This design was run with modified .lib files in place of the original ASAP7 PDK's. Gate delays, capacitances and power were changed (see the excerpt below), so these are not the results of the original ASAP7. The PDK's .lef, .gds and wire RC files are unchanged.

**src/rtl/ps2_pkg.sv**
```systemverilog
// Shared PS/2 definitions: frame size, transmitter state encoding and parity helpers.
// Used by the device transmitter, the host receiver and the benches.
package ps2_pkg;

  localparam int PS2_FRAME_BITS = 11;

  typedef enum logic [1:0] {
    ST_IDLE = 2'd0,
    ST_HIGH = 2'd1,
    ST_LOW  = 2'd2,
    ST_GAP  = 2'd3
  } ps2_state_t;

  function automatic logic odd_par(input logic [7:0] b);
    return ~^b;
  endfunction

  // Frame bit 0 is the start bit and goes on the wire first.
  function automatic logic [PS2_FRAME_BITS-1:0] ps2_frame(input logic [7:0] b);
    return {1'b1, odd_par(b), b, 1'b0};
  endfunction

endpackage

```
**src/rtl/ps2_tx_fifo.sv**
```systemverilog
// Circular byte FIFO: combinational head read, registered level; single-cycle push/pop.
// Caller must not push when full nor pop when empty; push and pop together keep level.
module ps2_tx_fifo #(
  parameter int DEPTH = 8,
  parameter int W     = 8
) (
  input  logic                   clk,
  input  logic                   clrn,
  input  logic                   i_push,
  input  logic [W-1:0]           i_din,
  input  logic                   i_pop,
  output logic [W-1:0]           o_dout,
  output logic [$clog2(DEPTH):0] o_level,
  output logic                   o_full,
  output logic                   o_empty
);

  localparam int AW = $clog2(DEPTH);

  logic [AW-1:0] r_wr_ptr;
  logic [AW-1:0] r_rd_ptr;
  logic [AW:0]   r_level;
  logic [W-1:0]  r_mem [DEPTH];

  // Pointers wrap naturally because DEPTH is a power of two.
  always_ff @(posedge clk) begin
    if (!clrn) begin
      r_wr_ptr <= '0;
      r_rd_ptr <= '0;
      r_level  <= '0;
    end else begin
      if (i_push) r_wr_ptr <= r_wr_ptr + AW'(1);
      if (i_pop)  r_rd_ptr <= r_rd_ptr + AW'(1);
      case ({i_push, i_pop})
        2'b10:   r_level <= r_level + (AW+1)'(1);
        2'b01:   r_level <= r_level - (AW+1)'(1);
        default: r_level <= r_level;
      endcase
    end
  end

  always_ff @(posedge clk) begin
    if (i_push) r_mem[r_wr_ptr] <= i_din;
  end

  assign o_dout  = r_mem[r_rd_ptr];
  assign o_level = r_level;
  assign o_full  = (r_level == (AW+1)'(DEPTH));
  assign o_empty = (r_level == '0);

endmodule

```
**src/rtl/ps2_device_tx.sv**
```systemverilog
// Device-side PS/2 transmitter: push to start bit takes 2 cycles, 22*HALF per frame plus GAP*HALF idle.
// tx_ready falls when the byte FIFO is full and is held low during reset.
module ps2_device_tx
  import ps2_pkg::*;
#(
  parameter int HALF  = 8,
  parameter int GAP   = 4,
  parameter int DEPTH = 8
) (
  input  logic                   clk,
  input  logic                   clrn,
  input  logic [7:0]             tx_data,
  input  logic                   tx_valid,
  output logic                   tx_ready,
  output logic                   ps2_clk,
  output logic                   ps2_data,
  output logic                   busy,
  output logic [$clog2(DEPTH):0] level
);

  localparam int LW = $clog2(DEPTH) + 1;
  localparam int CW = $clog2(GAP*HALF + 1);
  localparam logic [CW-1:0] HALF_LD = CW'(HALF - 1);
  localparam logic [CW-1:0] GAP_LD  = CW'(GAP*HALF - 1);
  localparam logic [3:0]    LAST_BIT = 4'(PS2_FRAME_BITS - 1);

  ps2_state_t r_state, w_state_nxt;
  logic [CW-1:0]             r_div;
  logic [3:0]                r_bit_idx;
  logic [PS2_FRAME_BITS-1:0] r_shift, w_shift_nxt;
  logic                      r_ps2_clk, r_ps2_data, r_busy;
  logic                      w_push, w_pop, w_load, w_adv, w_full, w_empty;
  logic [7:0]                w_fifo_dout;
  logic [LW-1:0]             w_level, w_level_nxt;

  assign tx_ready    = clrn & ~w_full;
  assign w_push      = tx_valid & tx_ready;
  assign w_level_nxt = w_level + LW'(w_push) - LW'(w_pop);

  ps2_tx_fifo #(.DEPTH(DEPTH), .W(8)) u_fifo (
    .clk     (clk),
    .clrn    (clrn),
    .i_push  (w_push),
    .i_din   (tx_data),
    .i_pop   (w_pop),
    .o_dout  (w_fifo_dout),
    .o_level (w_level),
    .o_full  (w_full),
    .o_empty (w_empty)
  );

  always_ff @(posedge clk) begin
    if (!clrn) r_state <= ST_IDLE;
    else       r_state <= w_state_nxt;
  end

  always_comb begin
    w_state_nxt = r_state;
    w_pop       = 1'b0;
    w_load      = 1'b0;
    w_adv       = 1'b0;
    case (r_state)
      ST_IDLE: if (!w_empty) begin
        w_state_nxt = ST_HIGH;
        w_pop       = 1'b1;
        w_load      = 1'b1;
      end
      ST_HIGH: if (r_div == '0) w_state_nxt = ST_LOW;
      ST_LOW: if (r_div == '0) begin
        if (r_bit_idx == LAST_BIT) begin
          w_state_nxt = ST_GAP;
        end else begin
          w_state_nxt = ST_HIGH;
          w_adv       = 1'b1;
        end
      end
      ST_GAP:  if (r_div == '0) w_state_nxt = ST_IDLE;
      default: w_state_nxt = ST_IDLE;
    endcase
    w_shift_nxt = r_shift;
    if (w_load)     w_shift_nxt = ps2_frame(w_fifo_dout);
    else if (w_adv) w_shift_nxt = {1'b1, r_shift[PS2_FRAME_BITS-1:1]};
  end

  // Outputs are registered from next-state values so they line up with r_state.
  always_ff @(posedge clk) begin
    if (!clrn) begin
      r_div      <= '0;
      r_bit_idx  <= '0;
      r_shift    <= '1;
      r_ps2_clk  <= 1'b1;
      r_ps2_data <= 1'b1;
      r_busy     <= 1'b0;
    end else begin
      r_shift <= w_shift_nxt;
      if (w_load)     r_bit_idx <= '0;
      else if (w_adv) r_bit_idx <= r_bit_idx + 4'd1;
      if (w_state_nxt != r_state) begin
        case (w_state_nxt)
          ST_HIGH, ST_LOW: r_div <= HALF_LD;
          ST_GAP:          r_div <= GAP_LD;
          default:         r_div <= '0;
        endcase
      end else if (r_div != '0) begin
        r_div <= r_div - CW'(1);
      end
      r_ps2_clk  <= (w_state_nxt != ST_LOW);
      r_ps2_data <= (w_state_nxt == ST_HIGH || w_state_nxt == ST_LOW) ? w_shift_nxt[0] : 1'b1;
      r_busy     <= (w_state_nxt != ST_IDLE) || (w_level_nxt != '0);
    end
  end

  assign ps2_clk  = r_ps2_clk;
  assign ps2_data = r_ps2_data;
  assign busy     = r_busy;
  assign level    = w_level;

endmodule

```
**config.mk**
```make
export PLATFORM = asap7
export DESIGN_NAME = ps2_device_tx
export DESIGN_NICKNAME = d
export VERILOG_FILES = /design/src/rtl/ps2_pkg.sv /design/src/rtl/ps2_tx_fifo.sv /design/src/rtl/ps2_device_tx.sv
export SDC_FILE = /design/constraint.sdc
export NUM_CORES = 1
export LEC_CHECK = 0
export ABC_CLOCK_PERIOD_IN_PS = 495
export CAP_MARGIN = 0
export CORE_MARGIN = 1.5
export CORE_UTILIZATION = 40
export CORNER = TC
export DETAILED_ROUTE_END_ITERATION = 7
export DONT_BUFFER_PORTS = 1
export GPL_ROUTABILITY_DRIVEN = 0
export GPL_TIMING_DRIVEN = 1
export PLACE_DENSITY = 0.61
export SETUP_SLACK_MARGIN = 15.0
export SLEW_MARGIN = 10
export SYNTH_ARGS = -nofsm -noshare
export SYNTH_HDL_FRONTEND = slang
export SYNTH_SLANG_ARGS = --single-unit
export TC_NLDM_LIB_FILES = /design/modified/asap7sc7p5t_AO_RVT_TT_nldm_211120.lib /design/modified/asap7sc7p5t_INVBUF_RVT_TT_nldm_220122.lib /design/modified/asap7sc7p5t_OA_RVT_TT_nldm_211120.lib /design/modified/asap7sc7p5t_SIMPLE_RVT_TT_nldm_211120.lib /design/modified/asap7sc7p5t_SEQ_RVT_TT_nldm_220123.lib
export TNS_END_PERCENT = 100
```
**constraint.sdc**
```tcl
# times in ps, capacitances in fF
create_clock -name clk -period 495 [get_ports clk]
set_input_delay 49.5 -clock clk [delete_from_list [all_inputs] [get_ports clk]]
set_output_delay 49.5 -clock clk [all_outputs]
set_load 10 [all_outputs]
```
**asap7_excerpts/config.mk**
```make
# Some lines of asap7/config.mk
# A value set with ?= is a default, which the design's own settings replace.
export DONT_USE_CELLS          = *x1p*_ASAP7* *xp*_ASAP7*
export DONT_USE_CELLS          += SDF* ICG*
export IO_PLACER_H             ?= M4
export IO_PLACER_V             ?= M5
export PLACE_DENSITY ?= 0.60
export MIN_ROUTING_LAYER       ?= M2
export MIN_CLK_ROUTING_LAYER   ?= M4
export MAX_ROUTING_LAYER       ?= M7
```
**asap7_excerpts/tech.lef**
```lef
# Some lines of asap7/lef/asap7_tech_1x_201209.lef
LAYER M1
  TYPE ROUTING ;
  DIRECTION VERTICAL ;
  PITCH 0.036 ;
  WIDTH 0.018 ;
END M1
LAYER M2
  TYPE ROUTING ;
  DIRECTION HORIZONTAL ;
  WIDTH 0.018 ;
  PITCH 0.045 0.036 ;
END M2
LAYER M3
  TYPE ROUTING ;
  DIRECTION VERTICAL ;
  PITCH 0.036 ;
  WIDTH 0.018 ;
END M3
LAYER M4
  TYPE ROUTING ;
  DIRECTION HORIZONTAL ;
  PITCH 0.048 ;
  WIDTH 0.024 ;
END M4
LAYER M5
  TYPE ROUTING ;
  DIRECTION VERTICAL ;
  PITCH 0.048 ;
  WIDTH 0.024 ;
END M5
LAYER M6
  TYPE ROUTING ;
  DIRECTION HORIZONTAL ;
  PITCH 0.064 ;
  WIDTH 0.032 ;
END M6
LAYER M7
  TYPE ROUTING ;
  DIRECTION VERTICAL ;
  PITCH 0.064 ;
  WIDTH 0.032 ;
  TYPE ROUTING ;
  DIRECTION VERTICAL ;
END M7
# Some lines of asap7/lef/asap7sc7p5t_28_R_1x_220121a.lef
SITE asap7sc7p5t
  CLASS CORE ;
  SIZE 0.054 BY 0.270 ;
END asap7sc7p5t
```
**asap7_excerpts/setRC.tcl**
```tcl
# Some lines of asap7/setRC.tcl
# kohm/um and fF/um, for estimates until the routed wires are extracted.
set_layer_rc -layer M2 -resistance 4.62311E-02 -capacitance 1.84542E-01
set_layer_rc -layer M3 -resistance 3.63251E-02 -capacitance 1.53955E-01
set_layer_rc -layer M4 -resistance 2.03083E-02 -capacitance 1.89434E-01
set_layer_rc -layer M5 -resistance 1.93005E-02 -capacitance 1.71593E-01
set_layer_rc -layer M6 -resistance 1.18619E-02 -capacitance 1.76146E-01
set_layer_rc -layer M7 -resistance 1.25311E-02 -capacitance 1.47030E-01
set_wire_rc -signal -resistance 3.23151E-02 -capacitance 1.73323E-01
set_wire_rc -clock -resistance 5.13971E-02 -capacitance 1.44549E-01
```
**asap7_excerpts/modified/cells.lib**
```liberty
/* Modified .lib (not the original ASAP7 values) */
/* Excerpt of the modified library that the flow read. It holds, for a selection of cell families,
   the type with the most instances after synthesis of the first run. Some cells of the worst setup
   path after layout of the first run are included. Delay tables are given for some arcs of that
   path, cut to the rows and columns near its slews and loads. Where several tables fit an arc's
   edges, the slowest sets its delay; tables that set no delay on this path are left out. The other
   tables are samples, cut to their first index points. All files have the units and conditions of
   the first. Other cells, attributes and tables are omitted. */
/* /design/modified/asap7sc7p5t_AO_RVT_TT_nldm_211120.lib (modified) */
library (asap7sc7p5t_AO_RVT_TT_nldm_211120) {
  delay_model : table_lookup;
  capacitive_load_unit (1,ff);
  leakage_power_unit : "1pW";
  time_unit : "1ps";
  voltage_unit : "1V";
  nom_voltage : 0.7;
  lu_table_template (delay_template_7x7_x1) {
    variable_1 : input_net_transition;
    variable_2 : total_output_net_capacitance;
  }
  power_lut_template (power_template_7x7_x1) {
    variable_1 : input_transition_time;
    variable_2 : total_output_net_capacitance;
  }
  cell (AO21x1_ASAP7_75t_R) {
    area : 0.08748;
    leakage_power () {
      value : 146.813;
    }
    pin (Y) {
      direction : output;
      function : "(A1 * A2) + (B)";
      timing () {
        related_pin : "B";
        timing_sense : positive_unate;
        timing_type : combinational;
        when : "(!A1 * A2)";
        cell_fall (delay_template_7x7_x1) {
          index_1 ("20, 40");
          index_2 ("0.72, 1.44, 2.88");
          values ( \
            "24.3712, 27.3721, 32.5916", \
            "28.6523, 31.7543, 37.0587" \
          );
        }
      }
      internal_power () {
        related_pin : "B";
        when : "(!A1 * !A2)";
        rise_power (power_template_7x7_x1) {
          index_1 ("5, 10");
          index_2 ("0.72, 1.44, 2.88");
          values ( \
            "0.075804, 0.0788445, 0.0813337", \
            "0.072684, 0.0755528, 0.0781335" \
          );
        }
      }
    }
    pin (A1) {
      direction : input;
      capacitance : 0.745074;
    }
    pin (A2) {
      direction : input;
      capacitance : 0.763827;
    }
    pin (B) {
      direction : input;
      capacitance : 0.764788;
    }
  }
}
/* /design/modified/asap7sc7p5t_INVBUF_RVT_TT_nldm_220122.lib (modified) */
library (asap7sc7p5t_INVBUF_RVT_TT_nldm_211120) {
  lu_table_template (delay_template_7x7_x1) {
    variable_1 : input_net_transition;
    variable_2 : total_output_net_capacitance;
  }
  cell (BUFx2_ASAP7_75t_R) {
    area : 0.0729;
    leakage_power () {
      value : 199.182;
    }
    pin (Y) {
      direction : output;
      function : "A";
      timing () {
        related_pin : "A";
        timing_sense : positive_unate;
        timing_type : combinational;
        cell_rise (delay_template_7x7_x1) {
          index_1 ("5, 10, 20");
          index_2 ("1.44, 2.88");
          values ( \
            "15.9394, 19.0601", \
            "17.6125, 20.6677", \
            "20.6532, 23.729" \
          );
        }
      }
    }
    pin (A) {
      direction : input;
      capacitance : 0.683877;
    }
  }
  cell (INVx1_ASAP7_75t_R) {
    area : 0.04374;
    leakage_power () {
      value : 48.6009;
    }
    pin (Y) {
      direction : output;
      function : "!A";
      timing () {
        related_pin : "A";
        timing_sense : negative_unate;
        timing_type : combinational;
        cell_rise (delay_template_7x7_x1) {
          index_1 ("5, 10, 20");
          index_2 ("0.72, 1.44, 2.88");
          values ( \
            "4.07522, 5.80634, 9.18954", \
            "5.13262, 6.85338, 10.2146", \
            "6.83999, 9.00847, 12.4871" \
          );
        }
      }
    }
    pin (A) {
      direction : input;
      capacitance : 0.756312;
    }
  }
}
/* /design/modified/asap7sc7p5t_OA_RVT_TT_nldm_211120.lib (modified) */
library (asap7sc7p5t_OA_RVT_TT_nldm_211120) {
  lu_table_template (delay_template_7x7_x1) {
    variable_1 : input_net_transition;
    variable_2 : total_output_net_capacitance;
  }
  power_lut_template (power_template_7x7_x1) {
    variable_1 : input_transition_time;
    variable_2 : total_output_net_capacitance;
  }
  cell (OA211x2_ASAP7_75t_R) {
    area : 0.11664;
    leakage_power () {
      value : 177.46;
    }
    pin (Y) {
      direction : output;
      function : "(A1 * B * C) + (A2 * B * C)";
      internal_power () {
        related_pin : "C";
        when : "(!A1 * A2 * B)";
        rise_power (power_template_7x7_x1) {
          index_1 ("5, 10, 20");
          index_2 ("1.44, 2.88, 5.76");
          values ( \
            "0.156908, 0.162062, 0.168647", \
            "0.155264, 0.160534, 0.167572", \
            "0.154094, 0.15896, 0.165574" \
          );
        }
      }
    }
    pin (A1) {
      direction : input;
      capacitance : 0.668686;
    }
    pin (A2) {
      direction : input;
      capacitance : 0.708164;
    }
    pin (B) {
      direction : input;
      capacitance : 0.539522;
    }
    pin (C) {
      direction : input;
      capacitance : 0.554102;
    }
  }
  cell (OA21x2_ASAP7_75t_R) {
    area : 0.10206;
    pin (Y) {
      direction : output;
      function : "(A1 * B) + (A2 * B)";
      timing () {
        related_pin : "A2";
        timing_sense : positive_unate;
        timing_type : combinational;
        cell_rise (delay_template_7x7_x1) {
          index_1 ("20, 40");
          index_2 ("5.76, 11.52, 23.04");
          values ( \
            "29.5199, 39.4257, 58.7121", \
            "34.1184, 44.0086, 63.3302" \
          );
        }
      }
    }
    pin (A1) {
      direction : input;
      capacitance : 0.759917;
    }
    pin (A2) {
      direction : input;
      capacitance : 0.801301;
    }
    pin (B) {
      direction : input;
      capacitance : 0.784536;
    }
  }
}
/* /design/modified/asap7sc7p5t_SIMPLE_RVT_TT_nldm_211120.lib (modified) */
library (asap7sc7p5t_SIMPLE_RVT_TT_nldm_211120) {
  lu_table_template (delay_template_7x7_x1) {
    variable_1 : input_net_transition;
    variable_2 : total_output_net_capacitance;
  }
  cell (AND3x1_ASAP7_75t_R) {
    area : 0.08748;
    leakage_power () {
      value : 125.95;
    }
    pin (Y) {
      direction : output;
      function : "(A * B * C)";
      timing () {
        related_pin : "C";
        timing_sense : positive_unate;
        timing_type : combinational;
        cell_rise (delay_template_7x7_x1) {
          index_1 ("10, 20, 40");
          index_2 ("11.52, 23.04");
          values ( \
            "76.0878, 126.071", \
            "77.9734, 127.951", \
            "81.4637, 131.438" \
          );
        }
      }
    }
    pin (A) {
      direction : input;
      capacitance : 0.648731;
    }
    pin (B) {
      direction : input;
      capacitance : 0.608317;
    }
    pin (C) {
      direction : input;
      capacitance : 0.607519;
    }
  }
  cell (FAx1_ASAP7_75t_R) {
    area : 0.20412;
    leakage_power () {
      value : 216.433;
    }
    pin (CON) {
      direction : output;
      function : "(!A * !B) + (!A * !CI) + (!B * !CI)";
      timing () {
        related_pin : "A";
        timing_sense : negative_unate;
        timing_type : combinational;
        cell_rise (delay_template_7x7_x1) {
          index_1 ("5, 10");
          index_2 ("0.72, 1.44, 2.88");
          values ( \
            "16.9035, 21.8621, 31.725", \
            "18.3115, 23.3174, 33.1682" \
          );
        }
      }
    }
    pin (SN) {
      direction : output;
      function : "(A * B * !CI) + (A * !B * CI) + (!A * B * CI) + (!A * !B * !CI)";
    }
    pin (A) {
      direction : input;
      capacitance : 2.17408;
    }
    pin (B) {
      direction : input;
      capacitance : 2.37608;
    }
    pin (CI) {
      direction : input;
      capacitance : 1.77841;
    }
  }
  cell (NAND2x1_ASAP7_75t_R) {
    area : 0.08748;
    leakage_power () {
      value : 106.746;
    }
    pin (Y) {
      direction : output;
      function : "(!A) + (!B)";
    }
    pin (A) {
      direction : input;
      capacitance : 1.33675;
    }
    pin (B) {
      direction : input;
      capacitance : 1.33695;
    }
  }
  cell (NAND3x1_ASAP7_75t_R) {
    area : 0.16038;
    pin (Y) {
      direction : output;
      function : "(!A) + (!B) + (!C)";
      timing () {
        related_pin : "C";
        timing_sense : negative_unate;
        timing_type : combinational;
        cell_rise (delay_template_7x7_x1) {
          index_1 ("40, 80");
          index_2 ("1.44, 2.88, 5.76");
          values ( \
            "17.7638, 21.3304, 28.2427", \
            "24.5039, 29.2487, 37.1991" \
          );
        }
      }
    }
    pin (A) {
      direction : input;
      capacitance : 1.74633;
    }
    pin (B) {
      direction : input;
      capacitance : 1.70145;
    }
    pin (C) {
      direction : input;
      capacitance : 1.6308;
    }
  }
  cell (NOR2x1_ASAP7_75t_R) {
    area : 0.08748;
    leakage_power () {
      value : 123.915;
    }
    pin (Y) {
      direction : output;
      function : "(!A * !B)";
      timing () {
        related_pin : "B";
        timing_sense : negative_unate;
        timing_type : combinational;
        cell_fall (delay_template_7x7_x1) {
          index_1 ("160, 320");
          index_2 ("0.72, 1.44");
          values ( \
            "26.9752, 34.8514", \
            "36.3657, 47.0843" \
          );
        }
      }
    }
    pin (A) {
      direction : input;
      capacitance : 1.1816;
    }
    pin (B) {
      direction : input;
      capacitance : 1.20027;
    }
  }
  cell (OR3x1_ASAP7_75t_R) {
    area : 0.08748;
    leakage_power () {
      value : 91.8714;
    }
    pin (Y) {
      direction : output;
      function : "(A) + (B) + (C)";
      timing () {
        related_pin : "A";
        timing_sense : positive_unate;
        timing_type : combinational;
        cell_rise (delay_template_7x7_x1) {
          index_1 ("5, 10");
          index_2 ("0.72, 1.44");
          values ( \
            "10.6438, 13.092", \
            "11.9843, 14.4279" \
          );
        }
      }
    }
    pin (A) {
      direction : input;
      capacitance : 0.804452;
    }
    pin (B) {
      direction : input;
      capacitance : 0.752164;
    }
    pin (C) {
      direction : input;
      capacitance : 0.752553;
    }
  }
  cell (XNOR2x2_ASAP7_75t_R) {
    area : 0.16038;
    leakage_power () {
      value : 350.075;
    }
    pin (Y) {
      direction : output;
      function : "(A * B) + (!A * !B)";
      timing () {
        related_pin : "A";
        timing_sense : positive_unate;
        timing_type : combinational;
        when : "B";
        cell_rise (delay_template_7x7_x1) {
          index_1 ("5, 10, 20");
          index_2 ("1.44, 2.88");
          values ( \
            "23.6847, 27.6819", \
            "24.9335, 28.9302", \
            "27.3651, 31.3484" \
          );
        }
      }
    }
    pin (A) {
      direction : input;
      capacitance : 1.0991;
    }
    pin (B) {
      direction : input;
      capacitance : 1.06259;
    }
  }
}
/* /design/modified/asap7sc7p5t_SEQ_RVT_TT_nldm_220123.lib (modified) */
library (asap7sc7p5t_SEQ_RVT_TT_nldm_220123) {
  lu_table_template (delay_template_7x7) {
    variable_1 : input_net_transition;
    variable_2 : total_output_net_capacitance;
  }
  power_lut_template (passive_power_template_7x1) {
    variable_1 : input_transition_time;
  }
  cell (DFFHQNx1_ASAP7_75t_R) {
    area : 0.2916;
    leakage_power () {
      value : 215.953;
    }
    pin (QN) {
      direction : output;
      function : "IQN";
      timing () {
        related_pin : "CLK";
        timing_sense : non_unate;
        timing_type : rising_edge;
        cell_fall (delay_template_7x7) {
          index_1 ("20, 40, 80");
          index_2 ("2.88, 5.76, 11.52");
          values ( \
            "46.0471, 54.9966, 69.8528", \
            "50.0991, 59.0501, 73.9174", \
            "55.6727, 64.6291, 79.4902" \
          );
        }
      }
    }
    pin (CLK) {
      direction : input;
      capacitance : 0.498473;
      internal_power () {
        when : "(!D * !QN)";
        fall_power (passive_power_template_7x1) {
          index_1 ("5, 10, 20");
          values ( \
            "0.447593, 0.444916, 0.440315" \
          );
        }
      }
    }
    pin (D) {
      direction : input;
      capacitance : 0.586763;
    }
    ff (IQN,IQNN) {
      clocked_on : "CLK";
      next_state : "!D";
    }
  }
}
```
The following results are with the modified .lib, not the original.
---- Word level (Yosys, flattened, before mapping) ----
Memory sizes are Yosys's and may differ from the RTL's. A register that Yosys moved wholly into a read port is not among the register bits.
Cells that the tools add are included.
word-level totals
  bits in registers ....................... 35
  memory bits (writable) .................. 64
  input port bits ......................... 11
  output and inout port bits .............. 8
  word-level logic and storage cells ...... 72
  memories ................................ 1
memory list
  name          words  bits a word  read ports  clocked after memory_dff  write ports  RTL line           source
  u_fifo.r_mem  8      8            1           1                         1            ps2_tx_fifo.sv:23  logic [W-1:0] r_mem [DEPTH];
operators by class
  add/sub/neg operators ................... 8
  equality and inequality tests ........... 12
  multiplexer cells ....................... 21
  bitwise gates (word level) .............. 4
  reduce and logical (&&, ||, !) cells .... 15
operators by type and width
  operator               number
  $mux W10               2
  $mux W6                2
  $eq A2 B2 Y1 const B   5
  $mux W2                5
  $pmux W5 S2            1
  $add A4 B1 Y4 const B  2
  $eq A4 B4 Y1 const B   2
  $pmux W2 S4            1
  $pmux W4 S2            1
  $reduce_bool A2 Y1     4
  $reduce_xnor A8 Y1     1
  $mux W1                7
  $add A3 B1 Y3 const B  2
  $eq A2 B1 Y1 const B   3
  $logic_not A6 Y1       1
  $mux W3                2
  $reduce_bool A6 Y1     1
  $sub A6 B1 Y6 const B  1
  $add A4 B1 Y4          1
  $logic_not A4 Y1       1
  $reduce_bool A4 Y1     1
  $reduce_or A2 Y1       2
  $sub A4 B1 Y4          1
  $sub A4 B1 Y4 const B  1
  7 further kinds        10

---- Depth between registers and ports, before layout ----
Gate-level depths: netlist of the first run.
  depth in word-level cells ............... 8
  mapped depth ............................ 10
  gate-level depth less buffers ........... 8

---- Cells and area by module ----
A second synthesis of the first run with hierarchy kept.
second synthesis, totals
  cells, all modules ...................... 555
  area, all modules ....................... 72.463 um^2
modules (own cells, without submodules)
  module         times used  cells an instance  area each (um^2)  seq. area each (um^2)
  ps2_tx_fifo    1           403                52.648            22.453
  ps2_device_tx  1           152                19.814            7.290

---- Worst setup path before layout of the first run ----
Ideal clock, no wire load.
  path kind ............................... reg-to-reg
  start point ............................. register u_fifo.r_level[2], in the netlist u_fifo.o_level[2]
  end point ............................... register u_fifo.r_level[2], in the netlist u_fifo.o_level[2]
  setup time .............................. 4.1 ps
  arrival ................................. 326.6 ps
  required time ........................... 490.9 ps
  setup slack ............................. 164.3 ps
  stages on the path, launching flop included .. 10
  buffers on the path ..................... 1
  period minus slack after synthesis ...... 330.7 ps
  path through ............................ DFFHQNx1 > BUFx3 > AND3x1 > AO21x1 > NOR2x1 > FAx1 > AND3x1 > AO21x1 > XNOR2x2 > AND2x2
on the way
  word-level cells in the longest chain between the ends .. 6
ends and longest elaborated chain
  element                                            RTL line             source
  from (decl)                                        ps2_tx_fifo.sv:22    logic [AW:0] r_level;
  from (signal assigned)                             ps2_tx_fifo.sv:35    2'b10: r_level <= r_level + (AW+1)'(1);
  from (signal assigned)                             ps2_tx_fifo.sv:36    2'b01: r_level <= r_level - (AW+1)'(1);
  from (signal assigned)                             ps2_tx_fifo.sv:37    default: r_level <= r_level;
  $eq A4 B4 Y1                                       ps2_tx_fifo.sv:48    assign o_full = (r_level == (AW+1)'(DEPTH));
  $not A1 Y1                                         ps2_device_tx.sv:36  assign tx_ready = clrn & ~w_full;
  $and A1 B1 Y1                                      ps2_device_tx.sv:36
  $and A1 B1 Y1                                      ps2_device_tx.sv:37  assign w_push = tx_valid & tx_ready;
  $eq A2 B1 Y1 or $eq A2 B2 Y1 (tied branches)       ps2_tx_fifo.sv:34    case ({i_push, i_pop})
  $pmux W4 S2 or $reduce_bool A2 Y1 (tied branches)  -
Several ways; a longest one is shown, not always the timed one.
A chain may end at the register's enable or synchronous reset.

---- Final worst setup path of the first run ----
  start point ............................. register u_fifo.r_level[2], in the netlist u_fifo.o_level[2]
  end point ............................... memory u_fifo.r_mem[3][6]
on the way
  word-level cells in the longest chain between the ends .. 6
ends and longest elaborated chain
  element                        RTL line             source
  $eq A4 B4 Y1                   ps2_tx_fifo.sv:48
  $not A1 Y1                     ps2_device_tx.sv:36
  $and A1 B1 Y1                  ps2_device_tx.sv:36
  net tx_ready                   ps2_device_tx.sv:14  output logic tx_ready,
  $and A1 B1 Y1                  ps2_device_tx.sv:37
  $mux W1                        ps2_tx_fifo.sv:43    if (i_push) r_mem[r_wr_ptr] <= i_din;
  $mux W1 (implied by the code)  ps2_tx_fifo.sv:43
  to (decl)                      ps2_tx_fifo.sv:23
The timed path passes the listed nets, and every way through them passes these cells.

---- The excerpt's cells in the synthesized netlist of the first run ----
instances and area
  cell type                      number  area (um^2)
  DFFHQNx1                       102     29.743
  AO21x1                         66      5.774
  NOR2x1                         63      5.511
  OA211x2                        59      6.882
  INVx1                          55      2.406
  NAND2x1                        46      4.024
  OR3x1                          29      2.537
  BUFx2                          24      1.750
  OA21x2                         19      1.939
  AND3x1                         15      1.312
  XNOR2x2                        9       1.443
  NAND3x1                        2       0.321
  FAx1                           1       0.204
  types not in the excerpt (22)  91      12.699
  total                          581     76.545

---- Slew, load and delay along the final worst setup path of the first run ----
With extracted wires. A load is pins plus wire; the timer also models wire resistance, so a delay can differ from the table's value at that load.
start of the path
  path kind ............................... reg-to-reg
  clock arrival at the launching flip-flop .. 64.9 ps
arcs
  cell type  arc        edges         wire delay to the input (ps)  slew at the input (ps)  output load (fF)  arc delay (ps)  arrival at the output (ps)
  DFFHQNx1   CLK -> QN  rise -> fall  0.0                           29.4                    8.45              63.5            128.4
  NAND3x1    C -> Y     fall -> rise  0.6                           53.2                    2.39              22.5            151.5
  OA21x2     A2 -> Y    rise -> rise  0.1                           24.1                    11.62             39.8            191.5
  NAND2x1    B -> Y     rise -> fall  0.6                           49.5                    6.69              21.9            214.0
  NOR2x1     B -> Y     fall -> rise  1.1                           31.6                    3.42              27.3            242.4
  AND3x1     C -> Y     rise -> rise  0.3                           37.9                    18.50             108.1           350.7
  NOR2x1     B -> Y     rise -> fall  7.0                           195.2                   0.88              30.9            388.6
  AO21x1     B -> Y     fall -> fall  0.1                           35.9                    0.74              27.8            416.5
end of the path
  arrival ................................. 416.6 ps
  required time ........................... 556.6 ps
  setup slack ............................. 140.0 ps

The following results are with the modified .lib, not the original.
==> out/summary.txt, run 1 <==
status - completed
DRT iter0 DRCs - 124
DRT Pass-1 Iters - 3
DP HPWL - 888.4 µm
FF-to-FF End - u_fifo.r_mem[3][6]
fmax - 2817 MHz
die footprint - 283.4 µm²
top area cells in the synthesized netlist - DFFHQNx1, OA211x2, AO21x1, NOR2x1, NAND2x1
Core ar. - 185.9 µm²
hold endpoint - r_shift[9]
Final #Nets - 580
Worst Min Path Start - clrn
GRT overflow - 0
dpl cell area - 76.76 µm²
via/cell ratio - 7.012
mapped cell area - 76.55 µm²
CTS Buffer Depth - 2
Mapped Nets - 593
Worst-path clk slew - 30 ps
Final Cycle Share - 71.73%
max-slew violation count - 0
drt drc - 0
drt wl/cell - 1.973 µm
min-delay worst type - primary input to register
Leak - 0.07361 µW
TNS Setup - 0 ps
ANT cells - 0
most frequent cells in the layout - DFFHQNx1, AO21x1, NOR2x1
power density over cell area - 13160 nW/µm²
combinational power share - 53.7%
clk sinks - 102
Critical Path Source - u_fifo.o_level[2]
Synth area leader - DFFHQNx1
Net Sw Frac - 47.37%
share of layout cells above drive strength 1 - 26.70%
htree depth - 3
Internal Pwr Total - 550.2 µW
via count - 4719
Rel. slew slack - 29.87%
RSZ-0062 raised after global routing - no
Worst VDD drop - 3.494 mV
XOR/XNOR share of the synthesized area - 2.533%
placed insts - 647
Antenna Nets Post-Route - 0
minimum clock period - 355.0 ps
largest family of logic cells by synthesized area - compound AO/OA/AOI/OAI gates
synthesis-to-finish area growth - 3.790%
post-route setup slack - 140.0 ps
Hold Slack - 5.991 ps
Design Area, Final - 79.45 µm²
synth unique cells - 35
FF-to-FF path depth - 7
commonest non-fill, non-tap cell in the layout - DFFHQNx1
# IOs - 19
Clock Skew - 5.014 ps
worst hold path depth - 3
Port Buffers - 0
Synth Instances - 581
vias in the first global route - 4245
Compound-Gate Fraction of Synth Area - 26.00%
sw power - 495.3 µW
CP delay by family, top - simple AND/OR/NAND/NOR gates
Total Routing Usage GR - 5.756%
CP bufs+invs - 0
Post-Route WL - 1.328 mm
YS warnings - 1
flop2flop setup slack - 140 ps
Worst-Skew Late Latency - 66 ps
Worst setup EP type - register
sequential power share - 33.2%
simple-gate portion of the synthesized area - 25.01%
Slew @ Worst Pin - 224.4 ps
sequential area share after synthesis - 38.86%
Non-Filler Instances - 673
Slowest Stage Delay on Critical Path - 108 ps
cells along the critical path - NAND3x1 > OA21x2 > NAND2x1 > NOR2x1 > AND3x1 > NOR2x1 > AO21x1
Root Buffer - BUFx4
clock network fraction of design power - 13.1%
Synth top area share - 38.86%
Initial Utilization - 41.18%
WP data required - 557 ps
Num CTS Buffers - 9
# rows - 50
synthesized flop and latch total - 102
worst-path maximum fanout - 17
critical path class - register to register
Final Hold Violating Endpoints - 0
CTS tree - done
max-cap check violation count - 0
Chip Width - 16.83 µm
Critical Path AT - 417 ps
Critical Path Start Type - register
Critical-path top delay cell - AND3x1
syn avg cell area - 0.1317 µm²
first-pass GRT wire length - 2.113 mm
largest net degree at the start of global routing - 51
Place WS - 146.9 ps
Final setup viols - 0
most used cell along the critical path - NOR2x1
Die H - 16.83 µm
post-synthesis adder-cell area fraction - 0.2667%
RR Startpoint - u_fifo.o_level[2]
-- layer usage --
| layer | GRT usage (%) | wire, µm | vias up |
|---|---|---|---|
| M7 | 0 | 0 | - |
| M6 | 0 | 0 | 0 |
| M5 | 1.611 | 24 | 0 |
| M4 | 1.462 | 74 | 23 |
| M3 | 11.31 | 644 | 160 |
| M2 | 13.53 | 585 | 2575 |
| M1 | - | - | 1961 |
-- sequential cells by signal (all words and copies together), names as in the netlist, named ones only --
signal and flops:
ps2_clk 1, r_state 2, u_fifo.o_level 4, u_fifo.r_mem 64
u_fifo.r_wr_ptr 3, busy 1, ps2_data 1, r_div 6
r_shift 10, r_bit_idx 4, u_fifo.r_rd_ptr 3
-- cells by family (layout without fill, tap and decap cells) --
| logic type | Yosys count | count (layout) |
|---|---|---|
| simple gates | 198 | 198 |
| compound gates | 174 | 174 |
| flops | 102 | 102 |
| buf+inv | 94 | 86 |
| xor+xnor | 12 | 12 |
| fa+ha+maj | 1 | 1 |
-- Yosys cell counts --
library cell  number
XOR2x2             2
AO21x1            66
OR2x2              2
AND3x1            15
OR3x2              1
NOR2x1            63
OR5x1              1
NOR2x2             1
DFFHQNx1         102
AND2x4             1
AND5x2             1
AO211x2           14
BUFx3              9
AND2x2            10
OA21x2            19
AND3x2             1
OR4x1              1
FAx1               1
INVx1             55
NOR3x1            16
AO221x1            1
NAND2x1           46
XNOR2x2            9
OA211x2           59
OAI21x1            9
AO31x2             1
AOI22x1            1
AND4x1             8
BUFx2             24
BUFx4              2
BUFx4f             4
OR3x1             29
XNOR2x1            1
NAND3x1            2
AOI21x1            4
-- worst max-delay path by stage --
stage | slack, ps | depth (start not counted) | to
3_5_place_dp | 147 | 8 | u_fifo.o_level[2]
5_1_grt | 125 | 7 | u_fifo.r_mem[3][1]
6_report | 140 | 7 | u_fifo.r_mem[3][6]
4_1_cts | 141 | 7 | u_fifo.r_mem[3][0]
3_3_place_gp | 151 | 7 | u_fifo.r_mem[3][1]
2_1_floorplan | 164 | 9 | u_fifo.o_level[2]
-- power groups by stage --
stage | sequential [µW] | combinational [µW] | clock, µW
floorplan | 342 | 539 | 0
global placement | 355 | 552 | 0
detailed placement | 356 | 556 | 0
CTS | 347 | 563 | 139
global route | 352 | 586 | 147
finish | 347 | 562 | 137
-- repair_timing --
| item | CTS | global route |
|---|---|---|
| endpoints found under the setup margin | 0 | 0 |
| endpoints found under the hold margin | 99 | 0 |
| resized for setup | 0 | 0 |
| hold buffers | 10 | 0 |
| setup buffers | 0 | 0 |
-- tightest hold or removal path: stages --
cell and delay, ps:
OA211x2 18, INVx1 4, AO31x2 12
-- per-stage QoR --
stage	utilization [%]	power, µW
global route	42.74	1085
detailed placement	41.29	911.4
global placement	41.29	907.5
finish	42.74	1046
floorplan	-	881.3
CTS	42.74	1049
-- area by class of cell --
type                            instances  area (µm²)
Clock buffer                           12       1.589
Clock inverter                          4      0.3645
Fill cell                             895       106.4
Inverter                               55       2.406
Multi-Input combinational cell        385       41.19
Sequential cell                       102       29.76
Tap cell                              100       2.916
Timing Repair Buffer                   15       1.225
Power figures use the tool's default switching activity.
==> run 2, diff against run 1 <==
Settings changed: ABC_CLOCK_PERIOD_IN_PS 495 to 349.
Clock period 495 ps to 349 ps, I/O delays scaled along.
The following results are with the modified .lib, not the original.
==> out/summary.txt, run 2 (synthesis results as in run 1) <==
worst-path maximum fanout - 5
power density over cell area - 18460 nW/µm²
post-cts sizing count - 0
Final Hold Violating Endpoints - 0
Place WS - 16.59 ps
cells along the critical path - AND3x1 > AO21x1 > NOR2x1 > FAx1 > AND3x1 > AO21x1 > XNOR2x2 > AND2x2
share of layout cells above drive strength 1 - 35.19%
largest net degree at the start of global routing - 32
GRT overflow - 0
clk sinks - 102
commonest non-fill, non-tap cell in the layout - DFFHQNx1
minimum clock period - 322.2 ps
Root Buffer - BUFx4
dpl cell area - 77.81 µm²
critical path class - register to register
DRT iter0 DRCs - 89
most frequent cells in the layout - DFFHQNx1, BUFx2, AO21x1
Largest Register - u_fifo.r_mem
htree depth - 3
combinational power share - 56.6%
Port Buffers - 0
RSZ-0062 raised after global routing - no
via/cell ratio - 6.846
Net Sw Frac - 46.83%
Internal Pwr Total - 841.1 µW
clock network fraction of design power - 13.0%
Worst-path clk slew - 30 ps
Die H - 16.83 µm
Total Routing Usage GR - 5.994%
via count - 5121
Worst VDD drop - 4.568 mV
# rows - 50
# IOs - 19
Critical-path top delay cell - DFFHQNx1
Clock Skew - 5.262 ps
drt wl/cell - 1.852 µm
Hold Slack - 3.657 ps
CP bufs+invs - 0
CTS Buffer Depth - 2
Rel. slew slack - 49.98%
Leak - 0.08572 µW
vias in the first global route - 4749
Initial Utilization - 41.18%
ANT cells - 0
Regs by FF count - u_fifo.r_mem (64), r_shift (10), r_div (6)
Antenna Nets Post-Route - 0
DRT Pass-1 Iters - 4
sw power - 740.8 µW
fmax - 3103 MHz
Slew @ Worst Pin - 160.1 ps
DP HPWL - 920 µm
die footprint - 283.4 µm²
Final setup viols - 0
sequential power share - 30.4%
Worst-Skew Late Latency - 67 ps
Slowest Stage Delay on Critical Path - 54 ps
Pwr Total - 1582 µW
Core ar. - 185.9 µm²
first-pass GRT wire length - 2.232 mm
max-slew violation count - 0
CP delay by family, top - simple AND/OR/NAND/NOR gates
synthesis-to-finish area growth - 11.96%
drt drc - 0
max reg flops - 64
max-cap check violation count - 0
Final #Nets - 655
CTS tree - done
min-delay worst type - primary input to register
Critical Path AT - 389 ps
status - completed
Design Area, Final - 85.70 µm²
Chip Width - 16.83 µm
Num CTS Buffers - 9
Critical Path Start Type - register
post-route setup slack - 26.76 ps
TNS Setup - 0 ps
Worst setup EP type - register
Post-Route WL - 1.385 mm
WP data required - 416 ps
Final Cycle Share - 92.33%
-- run 2: power groups by stage --
| stage | clock [µW] | combinational (µW) | sequential, µW |
|---|---|---|---|
| after floorplan | 0 | 764 | 486 |
| after detailed placement | 0 | 815 | 493 |
| after global routing | 219 | 935 | 486 |
| after CTS | 208 | 885 | 482 |
| final | 206 | 895 | 481 |
| after global placement | 0 | 807 | 493 |
-- run 2: path summary, 6_finish.rpt --
| check | startpoint | cells past startpoint | slack [ps] | endpoint |
|---|---|---|---|---|
| worst max-delay path | u_fifo.o_level[1] | 8 | 27 | u_fifo.o_level[2] |
| worst min-delay path | tx_data[3] | 2 | 4 | u_fifo.r_mem[7][3] |
| worst max register to register | u_fifo.o_level[1] | 8 | 27 | u_fifo.o_level[2] |
| worst min register to register | u_fifo.r_mem[7][2] | 2 | 48 | u_fifo.r_mem[7][2] |
-- run 2: cell type report --
type / instances / area, µm²
tap: 100 / 2.916
sequential: 102 / 29.76
multi-input combinational: 385 / 41.19
fill: 934 / 100.2
timing repair buffer: 90 / 6.911
clock buffer: 12 / 1.735
inverter: 55 / 2.406
clock inverter: 4 / 0.7873
-- run 2: layer usage --
metal	wire (µm)	global-route usage [%]	up-vias
M1	-	-	2112
M2	577	13.31	2816
M3	702	12.49	167
M4	79	1.655	26
M5	25	1.468	0
M6	0	0	0
M7	0	0	-
-- run 2: repair_timing --
action / 4_1_cts / 5_1_grt
hold buffers: 64 / 6
setup buffers: 0 / 3
setup endpoints to repair: 0 / 3
endpoints found under the hold margin: 102 / 12
-- run 2: metrics by stage --
step                      std cells  utilization, %
after floorplan                 581               -
after global placement          659           41.86
after detailed placement        659           41.86
after CTS                       739           45.73
after global routing            748           46.10
final                           748           46.10
==> run 3, diff against run 2 <==
Settings changed: CORE_UTILIZATION 40 to 50, PLACE_DENSITY 0.61 to 0.72, TNS_END_PERCENT 100 to 10.
The following results are with the modified .lib, not the original.
==> out/summary.txt, run 3 (synthesis results as in run 1) <==
Internal Pwr Total - 782.5 µW
sequential power share - 32.7%
Chip Width - 15.37 µm
Worst VDD drop - 3.891 mV
# IOs - 19
GRT overflow - 0
die footprint - 236.3 µm²
max-cap check violation count - 0
critical path class - register to register
Slew @ Worst Pin - 157.2 ps
Critical Path AT - 390 ps
clock network fraction of design power - 12.3%
most frequent cells in the layout - DFFHQNx1, AO21x1, NOR2x1
Core ar. - 149.6 µm²
Worst-Skew Late Latency - 66 ps
Critical Path Start Type - register
drt drc - 0
Net Sw Frac - 47.75%
Num CTS Buffers - 9
Post-Route WL - 1.308 mm
via count - 4898
TNS Setup - 0 ps
fmax - 3057 MHz
Final setup viols - 0
status - completed
Rel. slew slack - 50.86%
Design Area, Final - 81.05 µm²
Clock Skew - 5.123 ps
Port Buffers - 0
Total Routing Usage GR - 7.058%
Final Cycle Share - 93.73%
# rows - 45
Worst-path clk slew - 30 ps
worst-path maximum fanout - 5
Regs by FF count - u_fifo.r_mem (64), r_shift (10), r_div (6)
Largest Register - u_fifo.r_mem
placed insts - 650
max reg flops - 64
clk sinks - 102
max-slew violation count - 0
first-pass GRT wire length - 2.120 mm
Hold Slack - 3.911 ps
Die H - 15.37 µm
htree depth - 3
RSZ-0062 raised after global routing - no
min-delay worst type - primary input to register
vias in the first global route - 4490
ANT cells - 0
Leak - 0.07752 µW
largest net degree at the start of global routing - 36
drt wl/cell - 1.909 µm
Final Hold Violating Endpoints - 0
Non-Filler Instances - 685
DP HPWL - 910.3 µm
Antenna Nets Post-Route - 0
Root Buffer - BUFx4
Final #Nets - 602
flop2flop setup slack - 22 ps
DRT iter0 DRCs - 116
Finished Core Util - 54.18%
minimum clock period - 327.1 ps
Worst setup EP type - register
WP data required - 412 ps
via/cell ratio - 7.150
CTS Buffer Depth - 2
synthesis-to-finish area growth - 5.886%
CTS tree - done
DRT Pass-1 Iters - 4
commonest non-fill, non-tap cell in the layout - DFFHQNx1
combinational power share - 55.0%
dpl cell area - 77.67 µm²
share of layout cells above drive strength 1 - 29.75%
power density over cell area - 18480 nW/µm²
sw power - 715.2 µW
Initial Utilization - 51.17%
## run 3: through the flow
step           setup WS, ps  total power, µW
2_1_floorplan         18.28             1250
3_3_place_gp          21.02             1301
3_5_place_dp          10.19             1312
4_1_cts               17.18             1498
5_1_grt               13.92             1554
6_report              21.90             1498
## run 3: cell type report
class,instances,area (µm²)
clock buffer,10,1.239
clock inverter,6,0.7144
fill,757,68.54
inverter,55,2.406
multi-input combinational,385,41.22
sequential,102,29.76
tap,90,2.624
timing repair buffer,37,3.091
## run 3: power groups by stage
stage / sequential (µW) / clock, µW / combinational, µW
2_1_floorplan: 486 / 0 / 764
3_3_place_gp: 501 / 0 / 800
3_5_place_dp: 502 / 0 / 810
4_1_cts: 490 / 186 / 822
5_1_grt: 496 / 197 / 861
6_report: 489 / 184 / 824
## run 3: worst max-delay path, stage by stage (launching register included)
cell      delay, ps
DFFHQNx1         55
AND3x2           47
AO21x1           29
NOR2x1           30
FAx1             35
AND3x2           47
AO21x1           21
XNOR2x2          37
AND2x2           21
## run 3: path summary, 6_finish.rpt
kind                     start                  to  cells past startpoint
max          u_fifo.o_level[1]   u_fifo.o_level[2]                      8
min                 tx_data[0]  u_fifo.r_mem[7][0]                      2
max reg2reg  u_fifo.o_level[1]   u_fifo.o_level[2]                      8
min reg2reg         r_shift[1]          r_shift[1]                      1
## run 3: repair_timing
action | 4_1_cts | 5_1_grt
setup buffers | 1 | 0
resized for setup | 0 | 2
setup endpoints to repair | 2 | 2
hold endpoints to repair | 102 | 15
hold buffers | 12 | 6
pin swaps | 1 | 0
## run 3: metal layers
layer  wire length, µm  track usage (%)  vias up
M7                   0                0        -
M6                   0                0        0
M5                  28            1.988        0
M3                 654            14.40      184
M1                   -                -     2005
M2                 528            15.57     2686
M4                  96            2.223       23
